The PDK used here is ASAP7 with modified .lib files: the timing, capacitance and power values were changed, while the .lef, .gds and wire RC files are unchanged. All results below are for the modified .lib, and differ from what the original PDK gives.

`src/rtl/exc_ctrl.sv`:
```
// exc_ctrl: edge-detected IRQ queue and exception FSM arbitrating IRQs against invalid-opcode traps
module exc_ctrl #(
  parameter int N = 64,
  parameter int NIRQ = 4,
  parameter int ESW = 4,
  parameter logic [N-1:0] VECTOR = 64'h0000_0000_0000_00D8
) (
  input  logic            clk,
  input  logic            reset,
  input  logic [NIRQ-1:0] ExtIRQ,
  input  logic [NIRQ-1:0] IrqMask,
  input  logic            NotAnInstr,
  input  logic            ERet,
  input  logic [N-1:0]    imem_addr_D,
  input  logic [N-1:0]    pc_resume,
  output logic            Exc,
  output logic [N-1:0]    Exc_vector,
  output logic [NIRQ-1:0] ExtIAck,
  output logic [ESW-1:0]  EStatus,
  output logic [ESW-1:0]  ESR,
  output logic [N-1:0]    ELR,
  output logic            InHandler,
  output logic            Fatal
);
  localparam int IW = NIRQ > 1 ? $clog2(NIRQ) : 1;
  typedef enum logic [1:0] {IDLE, TAKE, HANDLER, RETURN} state_t;
  state_t state, state_n;
  logic [NIRQ-1:0] irq_prev, pend, pend_n, avail;
  logic [IW-1:0] idx, idx_n, sel;
  logic irq, irq_n, fatal_n;
  logic [ESW-1:0] esr_n, irq_code;
  logic [N-1:0] elr_n;
  assign avail = pend & ~IrqMask;
  assign irq_code = ESW'(1 << (ESW-1)) | ESW'(sel);
  assign Exc = state == TAKE;
  assign InHandler = state == TAKE || state == HANDLER;
  assign EStatus = InHandler ? ESR : '0;
  assign ExtIAck = (state == TAKE && irq) ? NIRQ'(1) << idx : '0;
  assign Exc_vector = VECTOR;
  // a fresh edge in the acknowledge cycle re-arms the channel
  assign pend_n = (pend & ~ExtIAck) | (ExtIRQ & ~irq_prev);
  always_comb begin
    sel = '0;
    for (int i = NIRQ-1; i >= 0; i--)
      if (avail[i]) sel = IW'(i);
  end
  always_comb begin
    state_n = state;
    esr_n = ESR;
    elr_n = ELR;
    idx_n = idx;
    irq_n = irq;
    fatal_n = Fatal;
    case (state)
      IDLE:
        if (NotAnInstr) begin
          state_n = TAKE;
          esr_n = ESW'(2);
          elr_n = imem_addr_D;
          irq_n = 1'b0;
        end else if (|avail) begin
          state_n = TAKE;
          esr_n = irq_code;
          elr_n = pc_resume;
          idx_n = sel;
          irq_n = 1'b1;
        end
      TAKE: state_n = HANDLER;
      HANDLER:
        if (ERet) state_n = RETURN;
        else if (NotAnInstr) begin
          fatal_n = 1'b1;
          esr_n = '1;
        end
      default: state_n = IDLE;
    endcase
  end
  always_ff @(posedge clk or negedge reset)
    if (!reset) begin
      state <= IDLE;
      irq_prev <= '0;
      pend <= '0;
      idx <= '0;
      irq <= 1'b0;
      ESR <= '0;
      ELR <= '0;
      Fatal <= 1'b0;
    end else begin
      state <= state_n;
      irq_prev <= ExtIRQ;
      pend <= pend_n;
      idx <= idx_n;
      irq <= irq_n;
      ESR <= esr_n;
      ELR <= elr_n;
      Fatal <= fatal_n;
    end
endmodule

```
`config.mk`:
```
export PLATFORM = asap7
export DESIGN_NAME = exc_ctrl
export DESIGN_NICKNAME = d
export VERILOG_FILES = /design/src/rtl/exc_ctrl.sv
export SDC_FILE = /design/constraint.sdc
export NUM_CORES = 1
export LEC_CHECK = 0
export BUFFER_PORTS_ARGS = -buffer_cell BUFx4_ASAP7_75t_R
export CORE_ASPECT_RATIO = 1.25
export CORE_UTILIZATION = 43
export CORNER = TC
export CTS_CLUSTER_SIZE = 24
export DETAILED_ROUTE_END_ITERATION = 16
export PLACE_DENSITY = 0.78
export SLEW_MARGIN = 20
export SYNTH_ARGS = -nofsm -noshare
export SYNTH_HDL_FRONTEND = slang
export SYNTH_SLANG_ARGS = --single-unit
export TC_NLDM_LIB_FILES = /design/modified/asap7sc7p5t_AO_RVT_TT_nldm_211120.lib /design/modified/asap7sc7p5t_INVBUF_RVT_TT_nldm_220122.lib /design/modified/asap7sc7p5t_OA_RVT_TT_nldm_211120.lib /design/modified/asap7sc7p5t_SIMPLE_RVT_TT_nldm_211120.lib /design/modified/asap7sc7p5t_SEQ_RVT_TT_nldm_220123.lib
```
`constraint.sdc`:
```
# times in ps, capacitances in fF
create_clock -name clk -period 290 [get_ports clk]
set_input_delay 58 -clock clk [delete_from_list [all_inputs] [get_ports clk]]
set_output_delay 58 -clock clk [all_outputs]
set_load 1 [all_outputs]
```
`asap7_excerpts/config.mk`:
```
# Excerpt of asap7/config.mk
# The design's config.mk overrides what is set with ?=.
export DONT_USE_CELLS          = *x1p*_ASAP7* *xp*_ASAP7*
export DONT_USE_CELLS          += SDF* ICG*
export IO_PLACER_H             ?= M4
export IO_PLACER_V             ?= M5
export PLACE_DENSITY ?= 0.60
export MIN_ROUTING_LAYER       ?= M2
export MIN_CLK_ROUTING_LAYER   ?= M4
export MAX_ROUTING_LAYER       ?= M7
```
`asap7_excerpts/tech.lef`:
```
# Excerpt of asap7/lef/asap7_tech_1x_201209.lef
LAYER M2
  TYPE ROUTING ;
  DIRECTION HORIZONTAL ;
  WIDTH 0.018 ;
  PITCH 0.045 0.036 ;
END M2
LAYER M3
  TYPE ROUTING ;
  DIRECTION VERTICAL ;
  PITCH 0.036 ;
  WIDTH 0.018 ;
END M3
LAYER M4
  TYPE ROUTING ;
  DIRECTION HORIZONTAL ;
  PITCH 0.048 ;
  WIDTH 0.024 ;
END M4
LAYER M5
  TYPE ROUTING ;
  DIRECTION VERTICAL ;
  PITCH 0.048 ;
  WIDTH 0.024 ;
END M5
LAYER M6
  TYPE ROUTING ;
  DIRECTION HORIZONTAL ;
  PITCH 0.064 ;
  WIDTH 0.032 ;
END M6
LAYER M7
  TYPE ROUTING ;
  DIRECTION VERTICAL ;
  PITCH 0.064 ;
  WIDTH 0.032 ;
  TYPE ROUTING ;
  DIRECTION VERTICAL ;
END M7
# Excerpt of asap7/lef/asap7sc7p5t_28_R_1x_220121a.lef
SITE asap7sc7p5t
  CLASS CORE ;
  SIZE 0.054 BY 0.270 ;
END asap7sc7p5t
```
`asap7_excerpts/setRC.tcl`:
```
# Excerpt of asap7/setRC.tcl
# Resistance in kohm and capacitance in fF, per um of wire. Final timing uses extracted values instead.
set_layer_rc -layer M2 -resistance 4.62311E-02 -capacitance 1.84542E-01
set_layer_rc -layer M3 -resistance 3.63251E-02 -capacitance 1.53955E-01
set_layer_rc -layer M4 -resistance 2.03083E-02 -capacitance 1.89434E-01
set_layer_rc -layer M5 -resistance 1.93005E-02 -capacitance 1.71593E-01
set_layer_rc -layer M6 -resistance 1.18619E-02 -capacitance 1.76146E-01
set_layer_rc -layer M7 -resistance 1.25311E-02 -capacitance 1.47030E-01
set_wire_rc -signal -resistance 3.23151E-02 -capacitance 1.73323E-01
set_wire_rc -clock -resistance 5.13971E-02 -capacitance 1.44549E-01
```
`asap7_excerpts/modified/cells.lib`:
```
/* modified .lib (not the original values) */
/* Excerpt of the modified library that the flow read. It holds, for a selection of cell families,
   the type with the most total area after synthesis of the first run. Some cells of the worst setup
   path after layout of the first run are included. Some of that path's arcs have their delay table,
   with only the index points near the path's slews and loads. Of an arc's conditions, only those
   that set its delay on the path are kept. Further tables are examples, with their first few index
   points only. Units and nominal conditions, the same in each file, are given once. Everything else
   is left out. */
/* /design/modified/asap7sc7p5t_AO_RVT_TT_nldm_211120.lib (modified) */
library (asap7sc7p5t_AO_RVT_TT_nldm_211120) {
  delay_model : table_lookup;
  capacitive_load_unit (1,ff);
  leakage_power_unit : "1pW";
  time_unit : "1ps";
  voltage_unit : "1V";
  input_threshold_pct_fall : 50;
  input_threshold_pct_rise : 50;
  nom_voltage : 0.7;
  output_threshold_pct_fall : 50;
  output_threshold_pct_rise : 50;
  slew_lower_threshold_pct_fall : 10;
  slew_lower_threshold_pct_rise : 10;
  slew_upper_threshold_pct_fall : 90;
  slew_upper_threshold_pct_rise : 90;
  lu_table_template (delay_template_7x7_x1) {
    variable_1 : input_net_transition;
    variable_2 : total_output_net_capacitance;
  }
  cell (AO21x1_ASAP7_75t_R) {
    area : 0.08748;
    leakage_power () {
      value : 144.386;
    }
    pin (Y) {
      direction : output;
      function : "(A1 * A2) + (B)";
      timing () {
        related_pin : "A1";
        timing_sense : positive_unate;
        timing_type : combinational;
        cell_rise (delay_template_7x7_x1) {
          index_1 ("5, 10, 20");
          index_2 ("0.72, 1.44");
          values ( \
            "25.0745, 29.9959", \
            "26.7406, 31.6597", \
            "29.801, 34.7253" \
          );
        }
      }
    }
    pin (A1) {
      direction : input;
      capacitance : 0.589387;
      rise_capacitance : 0.589387;
      fall_capacitance : 0.580328;
    }
    pin (A2) {
      direction : input;
      capacitance : 0.604221;
      rise_capacitance : 0.604221;
      fall_capacitance : 0.603787;
    }
    pin (B) {
      direction : input;
      capacitance : 0.604981;
      rise_capacitance : 0.598381;
      fall_capacitance : 0.604981;
    }
  }
}
/* /design/modified/asap7sc7p5t_INVBUF_RVT_TT_nldm_220122.lib (modified) */
library (asap7sc7p5t_INVBUF_RVT_TT_nldm_211120) {
  lu_table_template (delay_template_7x7_x1) {
    variable_1 : input_net_transition;
    variable_2 : total_output_net_capacitance;
  }
  cell (BUFx2_ASAP7_75t_R) {
    area : 0.0729;
    leakage_power () {
      value : 234.653;
    }
    pin (Y) {
      direction : output;
      function : "A";
    }
    pin (A) {
      direction : input;
      capacitance : 0.65182;
      rise_capacitance : 0.65182;
      fall_capacitance : 0.651761;
    }
  }
  cell (BUFx6f_ASAP7_75t_R) {
    area : 0.1458;
    pin (Y) {
      direction : output;
      function : "A";
      timing () {
        related_pin : "A";
        timing_sense : positive_unate;
        timing_type : combinational;
        cell_rise (delay_template_7x7_x1) {
          index_1 ("10, 20");
          index_2 ("2.88, 5.76, 11.52");
          values ( \
            "22.3311, 25.6175, 31.4092", \
            "26.8267, 30.0998, 35.8674" \
          );
        }
        cell_fall (delay_template_7x7_x1) {
          index_1 ("20, 40, 80");
          index_2 ("2.88, 5.76, 11.52");
          values ( \
            "28.9141, 31.9313, 37.0555", \
            "37.0922, 40.2591, 45.5614", \
            "48.3868, 51.8341, 57.3576" \
          );
        }
      }
    }
    pin (A) {
      direction : input;
      capacitance : 1.4675;
      rise_capacitance : 1.46606;
      fall_capacitance : 1.4675;
    }
  }
  cell (INVx1_ASAP7_75t_R) {
    area : 0.04374;
    leakage_power () {
      value : 97.2017;
    }
    pin (Y) {
      direction : output;
      function : "!A";
      timing () {
        related_pin : "A";
        timing_sense : negative_unate;
        timing_type : combinational;
        cell_rise (delay_template_7x7_x1) {
          index_1 ("5, 10, 20");
          index_2 ("0.72, 1.44");
          values ( \
            "9.32465, 13.2857", \
            "11.7441, 15.6815", \
            "15.6508, 20.6126" \
          );
        }
      }
    }
    pin (A) {
      direction : input;
      capacitance : 0.8617;
      rise_capacitance : 0.8617;
      fall_capacitance : 0.861309;
    }
  }
}
/* /design/modified/asap7sc7p5t_OA_RVT_TT_nldm_211120.lib (modified) */
library (asap7sc7p5t_OA_RVT_TT_nldm_211120) {
  lu_table_template (delay_template_7x7_x1) {
    variable_1 : input_net_transition;
    variable_2 : total_output_net_capacitance;
  }
  power_lut_template (power_template_7x7_x1) {
    variable_1 : input_transition_time;
    variable_2 : total_output_net_capacitance;
  }
  cell (OA21x2_ASAP7_75t_R) {
    area : 0.10206;
    leakage_power () {
      value : 245.394;
    }
    pin (Y) {
      direction : output;
      function : "(A1 * B) + (A2 * B)";
      timing () {
        related_pin : "A1";
        timing_sense : positive_unate;
        timing_type : combinational;
        cell_rise (delay_template_7x7_x1) {
          index_1 ("5, 10");
          index_2 ("1.44, 2.88, 5.76");
          values ( \
            "17.6693, 20.7587, 26.1207", \
            "18.9433, 22.0306, 27.386" \
          );
        }
      }
      internal_power () {
        related_pin : "B";
        when : "(!A1 * A2)";
        rise_power (power_template_7x7_x1) {
          index_1 ("5, 10, 20");
          index_2 ("1.44, 2.88");
          values ( \
            "0.121859, 0.127747", \
            "0.119261, 0.124972", \
            "0.116325, 0.118969" \
          );
        }
      }
    }
    pin (A1) {
      direction : input;
      capacitance : 0.52695;
      rise_capacitance : 0.519788;
      fall_capacitance : 0.52695;
    }
    pin (A2) {
      direction : input;
      capacitance : 0.555646;
      rise_capacitance : 0.554728;
      fall_capacitance : 0.555646;
    }
    pin (B) {
      direction : input;
      capacitance : 0.544021;
      rise_capacitance : 0.544021;
      fall_capacitance : 0.536855;
    }
  }
}
/* /design/modified/asap7sc7p5t_SIMPLE_RVT_TT_nldm_211120.lib (modified) */
library (asap7sc7p5t_SIMPLE_RVT_TT_nldm_211120) {
  lu_table_template (delay_template_7x7_x1) {
    variable_1 : input_net_transition;
    variable_2 : total_output_net_capacitance;
  }
  power_lut_template (power_template_7x7_x1) {
    variable_1 : input_transition_time;
    variable_2 : total_output_net_capacitance;
  }
  cell (AND2x2_ASAP7_75t_R) {
    area : 0.08748;
    leakage_power () {
      value : 220.185;
    }
    pin (Y) {
      direction : output;
      function : "(A * B)";
      timing () {
        related_pin : "A";
        timing_sense : positive_unate;
        timing_type : combinational;
        cell_rise (delay_template_7x7_x1) {
          index_1 ("20, 40");
          index_2 ("1.44, 2.88, 5.76");
          values ( \
            "22.017, 25.4381, 31.4177", \
            "25.6582, 29.1364, 35.2059" \
          );
        }
      }
      internal_power () {
        related_pin : "B";
        rise_power (power_template_7x7_x1) {
          index_1 ("5, 10");
          index_2 ("1.44, 2.88, 5.76");
          values ( \
            "0.136576, 0.142759, 0.14909", \
            "0.133938, 0.140053, 0.146529" \
          );
        }
      }
    }
    pin (A) {
      direction : input;
      capacitance : 0.579991;
      rise_capacitance : 0.579991;
      fall_capacitance : 0.564124;
    }
    pin (B) {
      direction : input;
      capacitance : 0.631586;
      rise_capacitance : 0.63123;
      fall_capacitance : 0.631586;
    }
  }
  cell (NAND2x1_ASAP7_75t_R) {
    area : 0.08748;
    leakage_power () {
      value : 229.001;
    }
    pin (Y) {
      direction : output;
      function : "(!A) + (!B)";
      timing () {
        related_pin : "A";
        timing_sense : negative_unate;
        timing_type : combinational;
        cell_rise (delay_template_7x7_x1) {
          index_1 ("5, 10, 20");
          index_2 ("0.72, 1.44, 2.88");
          values ( \
            "11.2073, 14.4086, 20.6526", \
            "13.0599, 16.3663, 22.5895", \
            "17.0108, 20.2549, 26.5551" \
          );
        }
      }
    }
    pin (A) {
      direction : input;
      capacitance : 1.39616;
      rise_capacitance : 1.39616;
      fall_capacitance : 1.3451;
    }
    pin (B) {
      direction : input;
      capacitance : 1.39637;
      rise_capacitance : 1.39427;
      fall_capacitance : 1.39637;
    }
  }
  cell (NOR2x1_ASAP7_75t_R) {
    area : 0.08748;
    leakage_power () {
      value : 118.991;
    }
    pin (Y) {
      direction : output;
      function : "(!A * !B)";
      timing () {
        related_pin : "A";
        timing_sense : negative_unate;
        timing_type : combinational;
        cell_rise (delay_template_7x7_x1) {
          index_1 ("5, 10, 20");
          index_2 ("0.72, 1.44, 2.88");
          values ( \
            "12.2499, 15.953, 23.2483", \
            "14.2345, 17.9669, 25.3", \
            "17.3855, 21.5386, 28.9111" \
          );
        }
      }
    }
    pin (A) {
      direction : input;
      capacitance : 1.19162;
      rise_capacitance : 1.14685;
      fall_capacitance : 1.19162;
    }
    pin (B) {
      direction : input;
      capacitance : 1.21044;
      rise_capacitance : 1.21044;
      fall_capacitance : 1.2075;
    }
  }
  cell (OR3x1_ASAP7_75t_R) {
    area : 0.08748;
    leakage_power () {
      value : 156.083;
    }
    pin (Y) {
      direction : output;
      function : "(A) + (B) + (C)";
      timing () {
        related_pin : "A";
        timing_sense : positive_unate;
        timing_type : combinational;
        cell_rise (delay_template_7x7_x1) {
          index_1 ("5, 10, 20");
          index_2 ("0.72, 1.44");
          values ( \
            "13.9699, 17.1832", \
            "15.7294, 18.9366", \
            "18.7482, 21.9632" \
          );
        }
      }
    }
    pin (A) {
      direction : input;
      capacitance : 0.615169;
      rise_capacitance : 0.615169;
      fall_capacitance : 0.612988;
    }
    pin (B) {
      direction : input;
      capacitance : 0.575184;
      rise_capacitance : 0.563413;
      fall_capacitance : 0.575184;
    }
    pin (C) {
      direction : input;
      capacitance : 0.575482;
      rise_capacitance : 0.562612;
      fall_capacitance : 0.575482;
    }
  }
  cell (TIEHIx1_ASAP7_75t_R) {
    area : 0.04374;
    leakage_power () {
      value : 1.15742;
    }
    pin (H) {
      direction : output;
      function : "1";
    }
  }
  cell (XOR2x2_ASAP7_75t_R) {
    area : 0.16038;
    leakage_power () {
      value : 330.227;
    }
    pin (Y) {
      direction : output;
      function : "(A * !B) + (!A * B)";
      timing () {
        related_pin : "A";
        timing_sense : negative_unate;
        timing_type : combinational;
        when : "B";
        cell_rise (delay_template_7x7_x1) {
          index_1 ("10, 20");
          index_2 ("2.88, 5.76");
          values ( \
            "61.2929, 71.9229", \
            "66.534, 77.1458" \
          );
        }
      }
    }
    pin (A) {
      direction : input;
      capacitance : 1.01292;
      rise_capacitance : 0.923062;
      fall_capacitance : 1.01292;
    }
    pin (B) {
      direction : input;
      capacitance : 1.06923;
      rise_capacitance : 1.06923;
      fall_capacitance : 1.06077;
    }
  }
}
/* /design/modified/asap7sc7p5t_SEQ_RVT_TT_nldm_220123.lib (modified) */
library (asap7sc7p5t_SEQ_RVT_TT_nldm_220123) {
  lu_table_template (delay_template_7x7) {
    variable_1 : input_net_transition;
    variable_2 : total_output_net_capacitance;
  }
  power_lut_template (passive_power_template_7x1) {
    variable_1 : input_transition_time;
  }
  cell (DFFASRHQNx1_ASAP7_75t_R) {
    area : 0.37908;
    leakage_power () {
      value : 427.061;
    }
    pin (QN) {
      direction : output;
      function : "IQN";
      timing () {
        related_pin : "CLK";
        timing_sense : non_unate;
        timing_type : rising_edge;
        cell_fall (delay_template_7x7) {
          index_1 ("40, 80, 160");
          index_2 ("1.44, 2.88, 5.76");
          values ( \
            "59.9273, 67.8373, 79.5262", \
            "67.0771, 74.9894, 86.6815", \
            "76.8407, 84.7418, 96.4343" \
          );
        }
      }
    }
    pin (CLK) {
      direction : input;
      capacitance : 0.629543;
      rise_capacitance : 0.629543;
      fall_capacitance : 0.627091;
      internal_power () {
        when : "(!D * !RESETN * !SETN * !QN)";
        rise_power (passive_power_template_7x1) {
          index_1 ("5, 10, 20");
          values ( \
            "0.253663, 0.250903, 0.246267" \
          );
        }
      }
    }
    pin (D) {
      direction : input;
      capacitance : 0.763883;
      rise_capacitance : 0.763883;
      fall_capacitance : 0.759907;
    }
    pin (RESETN) {
      direction : input;
      capacitance : 1.00611;
      rise_capacitance : 1.00611;
      fall_capacitance : 1.00276;
    }
    pin (SETN) {
      direction : input;
      capacitance : 1.46805;
      rise_capacitance : 1.46505;
      fall_capacitance : 1.46805;
    }
    ff (IQN,IQNN) {
      clear : "!SETN";
      clocked_on : "CLK";
      next_state : "!D";
      preset : "!RESETN";
    }
  }
}
```
Results with the modified .lib:
=== Use of the excerpt's cells after synthesis of the first run ===
{| class="wikitable"
|+ Cells by type
! library cell !! number !! total area (um^2)
|-
| DFFASRHQNx1 || 82 || 31.085
|-
| OA21x2 || 66 || 6.736
|-
| AND2x2 || 71 || 6.211
|-
| NAND2x1 || 66 || 5.774
|-
| BUFx2 || 79 || 5.759
|-
| AO21x1 || 65 || 5.686
|-
| INVx1 || 89 || 3.893
|-
| OR3x1 || 8 || 0.700
|-
| XOR2x2 || 2 || 0.321
|-
| NOR2x1 || 2 || 0.175
|-
| BUFx6f || 1 || 0.146
|-
| TIEHIx1 || 1 || 0.044
|-
| other types (15) || 37 || 4.972
|-
| all cells || 569 || 71.500
|}

=== Cell delays on the worst setup path of the routed design of the first run ===
With extracted wires. A load is pins plus wire; the timer also models wire resistance, so a delay can differ from the table's value at that load.

* Path kind: reg-to-output
* Clock arrival at the launching flip-flop: 96.0 ps

{| class="wikitable"
|+ Arcs
! library cell !! pins !! transitions !! wire delay to the input (ps) !! input slew (ps) !! fanout !! load (fF) !! cell delay (ps)
|-
| DFFASRHQNx1 || CLK->QN || rise->fall || 0.0 || 40.6 || 3 || 3.38 || 69.9
|-
| BUFx6f || A->Y || fall->fall || 0.3 || 36.7 || 4 || 3.53 || 36.3
|-
| XOR2x2 || A->Y || fall->rise || 0.5 || 13.4 || 5 || 3.64 || 65.7
|-
| AND2x2 || A->Y || rise->rise || 0.4 || 37.0 || 1 || 1.53 || 25.3
|-
| BUFx6f || A->Y || rise->rise || 0.1 || 12.0 || 1 || 1.30 || 21.4
|}

* Arrival time: 316.0 ps
* Data required time: 232.0 ps
* Path slack: -84.0 ps

Results with the modified .lib:
==> results of run 1 <==
## flip-flops by register name (all words and copies together), names as in the netlist
| signal | count |
|---|---|
| ESR | 4 |
| Fatal | 1 |
| state | 2 |
| irq_prev | 4 |
| idx | 2 |
| irq | 1 |
| ELR | 64 |
| pend | 4 |
## metrics by stage
step	setup WS, ps	setup TNS (ps)	hold slack, ps
floorplan	-1.35	-67.4	39.6
finish	-84.0	-2754	10.5
global placement	-4.18	-87.6	54.7
CTS	-88.0	-2328	11.2
detailed placement	-7.11	-143	55.0
global route	-96.5	-3326	8.56
## final cells by class
cell class                 instances  area [um^2]  area share
clock buffer                      10         1.04      0.0100
clock inverter                     5        0.365     0.00353
multi-input combinational        301         28.3       0.274
sequential                        82         31.1       0.301
inverter                          89         3.97      0.0384
tap                              106         3.09      0.0299
tie                              146         6.39      0.0618
timing repair buffer             272         29.2       0.282
## cell usage in the layout, fill, tap and decap left out, drive strengths merged
| cell type | instances |
|---|---|
| AO21 | 65 |
| OA211 | 2 |
| INV | 94 |
| OR4 | 2 |
| BUF | 282 |
| DFFASRHQN | 82 |
| OAI22 | 1 |
| TIEHI | 86 |
| AND2 | 71 |
| AND3 | 1 |
| AO22 | 4 |
| NAND2 | 67 |
| OA22 | 2 |
| AOI211 | 1 |
| AO31 | 1 |
| OR2 | 2 |
| NOR2 | 2 |
| OA21 | 66 |
| TIELO | 60 |
| OR3 | 8 |
| AO32 | 4 |
| XOR2 | 2 |
## timing repair
action | in CTS | in global routing
resized for setup | 15 | 9
pin swaps | 10 | 1
hold endpoints to repair | 26 | 0
setup buffers | 4 | 8
gates cloned | 4 | 0
hold buffers | 9 | 0
endpoints found under the setup margin | 63 | 91
## kinds of logic (layout without fill, tap and decap cells)
| logic type | Yosys count | in the layout | synth area share |
|---|---|---|---|
| AND/OR/NAND/NOR | 153 | 153 | 0.188 |
| flip-flops | 82 | 82 | 0.435 |
| other | 2 | 146 | 0.00122 |
| buffers and inverters | 184 | 376 | 0.168 |
| XOR/XNOR | 2 | 2 | 0.00449 |
| AO/OA/AOI/OAI | 146 | 146 | 0.203 |
## worst reg2reg max path: stages (launching register included)
cell and delay (ps):
DFFASRHQNx1 70, BUFx3 43, NAND2x2 14, AO31x2 51, BUFx6f 45, BUFx16f 46, NAND2x1 24, OA21x2 20
## power groups by stage
stage / clock network, mW / registers, mW / logic [mW]
after floorplan: 0 / 0.696 / 0.684
after global placement: 0 / 0.721 / 0.948
after detailed placement: 0 / 0.720 / 0.958
after CTS: 0.196 / 0.704 / 1.03
after global routing: 0.206 / 0.711 / 1.11
final: 0.192 / 0.701 / 1.05
## metal layers
metal	up-vias	wire length, um
M7	-	0
M6	0	0
M5	2	209
M4	193	199
M3	429	826
M2	2924	540
M1	2219	-
## worst max path at each step
stage | from | to | slack (ps)
after CTS | state[1] | EStatus[3] | -88
after global routing | state[1] | EStatus[1] | -96
after global placement | NotAnInstr | ESR[3] | -4
after detailed placement | IrqMask[3] | ESR[1] | -7
final | state[1] | EStatus[2] | -84
after floorplan | state[1] | ELR[0] | -1
==> run summary, run 1 <==
Synthesized area: 71.5 um^2
Final worst slack: -84.0 ps
CP Depth: 4
Antenna Nets Post-Route: 0
Yosys warning total: 1
DR vias/cell: 5.70
Final period util: 1.29
WL final: 1780 um
CTS sink cnt: 82
Proportion of layout cells with a drive suffix above 1: 0.485
Rows: 53
Seq pwr share: 0.361
Vias in the first global route: 5,747
Routed wire per std cell: 1.76 um
Switching Share: 0.428
Setup crit start kind: flip-flop
Die height: 16.4 um
CP most frequent cell: BUFx6f
Comb pwr share: 0.541
CTS H-tree lvls: 3
Worst-Skew Late Latency: 97 ps
Path depth of the worst reg2reg path: 7
Yosys top cell by area: DFFASRHQNx1
CTS tree: done
M3 GRT Util: 0.191
Final instance area: 103 um^2
Root buffer cell: BUFx4
Worst R2R End: ELR[28]
Final Core Density: 0.628
Total iterations of the first detailed-routing run: 3
Global-route wire length before repair: 2710 um
Period minus WS final: 374 ps
Total Power: 1.94 mW
Hold WC Path Type: input port to async pin
Dominant cells by area after synthesis: DFFASRHQNx1 43%, OA21x2 9.4%, AND2x2 8.7%
Total CTS buffers: 9
Worst setup EP type: output port
Most numerous cell in the Yosys netlist: INVx1
Syn Area/Cell: 0.126 um^2
Placed cells: 971
Leakage: 133 nW
Largest net degree at the start of global routing: 29
M4 Usage GRT: 0.0397
Part of the power in the clock network: 0.099
Placed Area: 98.8 um^2
CORE AREA: 165 um^2
Buf+Inv Stages, Crit Path: 2
Critical Path Max Stage Delay: 70 ps
Sequential area share after synthesis: 0.435
Ys flop type: DFFASRHQNx1
Slowest cell on crit path: DFFASRHQNx1
Power per cell area: 18,800 nW/um^2
Crit path max fanout: 5
Die area: 222 um^2
Max VDD drop: 4.12 mV
Setup CP Type: flip-flop to output port
Fillers: 917
RePlAce Congestion: 0.564
Maxcap violations: 0
Ports: 283
Number of hold violations in the final report: 0
Synth top area share: 0.435
Synth cell count leaders: 89 x INVx1, 82 x DFFASRHQNx1, 79 x BUFx2
Failing checks: negative setup slack
Fraction of registers with async set or reset after synthesis: 1.00
Area Overhead vs Synth: 44.6%
Clock-pin transition on the worst setup and hold timing paths: 41 ps
RSZ-0062 raised after global routing: yes
Total track usage: 0.0972
P_sw: 831 uW
Die X: 13.5 um
Slack of the worst reg-to-reg path: -37 ps
Yosys reg bits: 82
Starting Density: 0.434
CTS Buffer Depth: 2
Top delay family on crit path: flip-flops
Non-Filler Instances: 1,011
Final Skew: 7.94 ps
IO Port Bufs: 218
Reg2reg start: state[0]
Critical path arrival: 316 ps
Vias: 5,767
Worst slew pin tran: 130 ps
Final #Nets: 1,041
Gr ovfl total: 0
Slew Viols, Final: 0
DP Wirelength: 1380 um
Worst rel slew slack: 0.593
CP required: 232 ps
Ant. Diodes: 0
M2 Use GR: 0.185
Outcome: finished, violations left
DRC: 0
First DRT Iteration DRCs: 79
Busiest grt layer: M3
Final setup violation count: 77
Post-synthesis cell type count: 27
Achievable frequency: 2670 MHz
Power Internal: 1.11 mW
CP cell instances: BUFx6f > XOR2x2 > AND2x2 > BUFx6f
Gate Count Post-Synth: 569
Note: power is estimated with default switching activity, not from simulation.
==> run 2: changes to the inputs <==
Settings changed: CORE_UTILIZATION 43 to 48, PLACE_DENSITY 0.78 to 0.83.
Clock period 290 ps to 430 ps, I/O delays scaled along.
Results with the modified .lib:
==> run 2 against run 1 <==
  * The flow now finishes without violations
  * Power decreased by 36%
  * Final area decreased by 4.8%
  * Sequential share of layout area is 1.5 points higher
  * Critical path depth is 1 lower
  * Critical path type unchanged
  * Largest cell class unchanged
==> run summary, run 2 (synthesis results as in run 1) <==
Antenna Nets Post-Route: 0
CP cell instances: XOR2x2 > AND2x2 > BUFx4
End of the critical path: EStatus[3]
Outcome: finished clean
Seq pwr share: 0.385
Slew Viols, Final: 0
Largest net degree at the start of global routing: 69
Critical Path Max Stage Delay: 89 ps
Clock-pin transition on the worst setup and hold timing paths: 42 ps
CTS H-tree lvls: 3
Max FFs per register: 64
Final Core Density: 0.672
CTS tree: done
Total iterations of the first detailed-routing run: 4
Non-Filler Instances: 966
Final Skew: 6.96 ps
Slack of the worst reg-to-reg path: 64 ps
DR WL M3: 774 um
Total CTS buffers: 9
Final #Nets: 1,001
Ports: 283
Reg with most FFs: ELR
Switching Share: 0.427
Rows: 50
Final worst slack: 14.7 ps
Power per cell area: 12,600 nW/um^2
Starting Density: 0.488
DRC: 0
Achievable frequency: 2410 MHz
Setup CP Type: flip-flop to output port
Placed cells: 943
Path depth of the worst reg2reg path: 5
Worst slew pin tran: 174 ps
WL final: 1630 um
Ant. Diodes: 0
Period minus WS final: 415 ps
Dpl ws: 64.6 ps
Total Neg Setup Slack: 0 ps
Setup crit start kind: flip-flop
WL M2: 485 um
CP required: 344 ps
Die height: 15.6 um
Vias in the first global route: 5,740
Number of hold violations in the final report: 0
Final hold slack: 25.9 ps
M4 WL: 187 um
Resize count post-CTS: 0
Reg2reg start: state[1]
CP Launch Point: state[0]
Leakage: 120 nW
Max VDD drop: 5.74 mV
Worst R2R End: ELR[63]
Commonest non-fill, non-tap cell in the layout: BUFx4
DP Wirelength: 1330 um
Part of the power in the clock network: 0.106
Worst setup EP type: output port
Power Internal: 710 uW
RSZ-0062 raised after global routing: no
First DRT Iteration DRCs: 108
Global-route wire length before repair: 2550 um
DR vias/cell: 5.69
P_sw: 530 uW
CTS sink cnt: 82
Routed wire per std cell: 1.69 um
RePlAce Congestion: 0.560
Crit path max fanout: 7
Final period util: 0.966
Gr ovfl total: 0
Vias: 5,501
Comb pwr share: 0.509
Total track usage: 0.0978
Die area: 202 um^2
Critical path arrival: 329 ps
Die X: 12.9 um
Root buffer cell: BUFx4
Slowest cell on crit path: XOR2x2
Area Overhead vs Synth: 37.7%
IO Port Bufs: 218
Worst-Skew Late Latency: 95 ps
Hold WC Path Type: input port to async pin
CTS Buffer Depth: 2
Proportion of layout cells with a drive suffix above 1: 0.457
Maxcap violations: 0
Final setup violation count: 0
Commonest cells after routing, fill and taps aside: 227 x BUFx4, 88 x INVx1, 86 x TIEHIx1, 82 x DFFASRHQNx1, 71 x AND2x2
CORE AREA: 147 um^2
Worst rel slew slack: 0.456
==> run 2: changes by cell type in the layout (fill, tap and decap cells not counted), moves of 5 or more <==
cell,change
BUFx3,-18
BUFx4,+11
INVx2,-5
BUFx6f,-20
BUFx2,-5
==> run 2: power by group through the flow <==
stage / registers (mW) / clock network (mW) / logic [mW]
final: 0.477 / 0.132 / 0.630
after global routing: 0.485 / 0.141 / 0.665
after CTS: 0.477 / 0.134 / 0.635
after detailed placement: 0.489 / 0 / 0.623
after global placement: 0.487 / 0 / 0.616
after floorplan: 0.470 / 0 / 0.460
==> run 2: how the worst min path moves through the flow <==
| stage | start | to | slack (ps) |
|---|---|---|---|
| floorplan | Fatal | Fatal | 53 |
| global placement | Fatal | Fatal | 55 |
| detailed placement | Fatal | Fatal | 54 |
| CTS | ExtIRQ[2] | irq_prev[2] | 0.5 |
| finish | reset | ELR[9] | 26 |
| global route | ExtIRQ[0] | irq_prev[0] | 21 |
==> run 2: area by class of cell <==
| class | instances | area (um^2) |
|---|---|---|
| Fill cell | 816 | 48.1 |
| Sequential cell | 82 | 31.1 |
| Multi-Input combinational cell | 301 | 28.3 |
| Timing Repair Buffer | 232 | 24.3 |
| Tie cell | 146 | 6.39 |
| Inverter | 89 | 3.91 |
| Tap cell | 100 | 2.92 |
| Clock buffer | 12 | 1.27 |
| Clock inverter | 4 | 0.292 |
==> run 2: timing repair <==
item,in CTS,in global routing
endpoints found under the setup margin,4,0
hold buffers,0,4
setup buffers,3,0
hold endpoints to repair,0,4
==> run 2: critical path: cells and delay by family, from the launching register on <==
family	cells	cell delay, ps
XOR/XNOR	1	89
flip-flops	1	87
buffers and inverters	1	31
AND/OR/NAND/NOR	1	26
==> run 2: metal layers <==
layer,vias up,track usage,share of wire
M7,-,0,0
M6,0,0,0
M5,0,0.0635,0.11
M4,182,0.0456,0.11
M3,415,0.195,0.48
M2,2764,0.179,0.30
M1,2140,-,-
==> run 2: metrics by stage <==
step                area (um^2)  power, mW
floorplan                  77.8      0.930
global placement           96.3       1.10
detailed placement         96.3       1.11
CTS                        98.1       1.25
global route               98.4       1.29
finish                     98.4       1.24
==> run 3: changes to the inputs <==
Settings changed: SETUP_SLACK_MARGIN from default to 30.0.
Clock period 430 ps to 400 ps, I/O delays scaled along.
Results with the modified .lib:
==> run 3 against run 2 <==
  * Worst setup slack lost 15 ps
  * Combinational power grew 14%
  * Count of clock-buffer cells in the layout did not move
  * The flow now finishes with violations (negative setup slack)
  * Largest cell class unchanged
  * Critical endpoint is now EStatus[1]
==> run summary, run 3 (synthesis results as in run 1) <==
Max FFs per register: 64
Critical path arrival: 320 ps
Clock-pin transition on the worst setup and hold timing paths: 39 ps
Worst slew pin tran: 140 ps
IO Port Bufs: 218
RePlAce Congestion: 0.573
Slowest cell on crit path: XOR2x2
Rows: 50
Total CTS buffers: 9
Final setup violation count: 2
Root buffer cell: BUFx4
Total Power: 1.36 mW
Die X: 12.9 um
Top delay family on crit path: XOR/XNOR gates
Reg with most FFs: ELR
Setup crit start kind: flip-flop
CORE AREA: 147 um^2
Slew Viols, Final: 0
Worst R2R End: ELR[46]
Die area: 202 um^2
Final worst slack: -0.317 ps
Ant. Diodes: 0
DP Wirelength: 1380 um
Ports: 283
Hold WC Path Type: input port to async pin
First DRT Iteration DRCs: 129
Number of hold violations in the final report: 0
Path depth of the worst reg2reg path: 6
Total iterations of the first detailed-routing run: 3
Antenna Nets Post-Route: 0
CTS sink cnt: 82
Outcome: finished, violations left
Final hold slack: 22.0 ps
Slack of the worst reg-to-reg path: 32 ps
Achievable frequency: 2500 MHz
Vias: 5,618
Gr ovfl total: 0
Final #Nets: 1,009
Die height: 15.6 um
CP required: 320 ps
Final period util: 1.00
Worst-Skew Late Latency: 95 ps
Non-Filler Instances: 973
CP cell instances: XOR2x2 > AND2x2 > BUFx6f
Commonest non-fill, non-tap cell in the layout: BUFx4
Critical Path Max Stage Delay: 91 ps
RSZ-0062 raised after global routing: yes
Commonest cells after routing, fill and taps aside: 217 x BUFx4, 87 x INVx1, 86 x TIEHIx1, 82 x DFFASRHQNx1, 70 x AND2x2
Setup CP Type: flip-flop to output port
Worst setup EP type: output port
Leakage: 124 nW
Power per cell area: 13,700 nW/um^2
Placed cells: 943
DR vias/cell: 5.77
Worst rel slew slack: 0.563
CTS Buffer Depth: 2
Failing checks: negative setup slack
Period minus WS final: 400 ps
Reg2reg start: state[1]
Fillers: 793
Starting Density: 0.488
Crit path max fanout: 6
Maxcap violations: 0
Global-route wire length before repair: 2660 um
Buf+Inv Stages, Crit Path: 1
Vias in the first global route: 5,816
CTS H-tree lvls: 3
Proportion of layout cells with a drive suffix above 1: 0.463
DRC: 0
Routed wire per std cell: 1.78 um
Total track usage: 0.102
Final Core Density: 0.680
Total Neg Setup Slack: -0.470 ps
Largest net degree at the start of global routing: 69
Max VDD drop: 7.86 mV
Area Overhead vs Synth: 39.4%
CTS tree: done
WL final: 1730 um
Final Skew: 6.85 ps
[run 3: through the flow]
| step | setup WS (ps) | cell area [um^2] |
|---|---|---|
| floorplan | 103 | 77.8 |
| global placement | 52.0 | 96.3 |
| detailed placement | 48.0 | 96.3 |
| CTS | -5.58 | 98.5 |
| global route | -10.9 | 99.7 |
| finish | -0.317 | 99.7 |
[run 3: layout make-up]
type                            count  area [um^2]  area share
Tap cell                          100         2.92      0.0293
Timing Repair Buffer              240         25.6       0.257
Clock inverter                      3        0.175     0.00176
Inverter                           89         3.94      0.0395
Clock buffer                       12         1.22      0.0123
Multi-Input combinational cell    301         28.3       0.284
Tie cell                          146         6.39      0.0641
Sequential cell                    82         31.1       0.312
[run 3: repair_timing]
action | 4_1_cts | 5_1_grt
hold buffers | 5 | 0
pin swaps | 10 | 6
cloned | 0 | 1
gates resized for setup | 14 | 5
setup buffers | 2 | 7
hold endpoints to repair | 13 | 0
setup endpoints to repair | 10 | 59
[run 3: worst register-to-register path: stages (launching register included)]
cell and delay [ps]:
DFFASRHQNx1 71, BUFx3 48, NAND2x2 26, AO31x2 76
BUFx3 47, BUFx16f 43, OA21x2 42
[run 3: per-layer routing]
| metal | vias up | wire (um) | global-route usage |
|---|---|---|---|
| M1 | 2155 | - | - |
| M2 | 2856 | 532 | 0.189 |
| M3 | 417 | 859 | 0.214 |
| M4 | 190 | 164 | 0.0378 |
| M5 | 0 | 171 | 0.0616 |
| M6 | 0 | 0 | 0 |
| M7 | - | 0 | 0 |
[run 3: how the worst max path moves through the flow]
stage,start,endpoint,slack [ps],depth (start not counted)
after floorplan,state[1],ELR[0],103,7
after global placement,IrqMask[3],ELR[7],52,6
after detailed placement,IrqMask[3],ELR[7],48,6
after CTS,state[0],ExtIAck[3],-6,4
after global routing,state[0],ExtIAck[3],-11,4
final,state[0],EStatus[1],-0.3,3
[run 3: where the power goes]
group	switching (mW)	total (mW)	internal, mW	leakage [nW]
Combinational	0.369	0.716	0.348	98.5
Clock	0.0988	0.135	0.0359	2.73
Sequential	0.115	0.512	0.398	22.5
Total	0.582	1.36	0.781	124
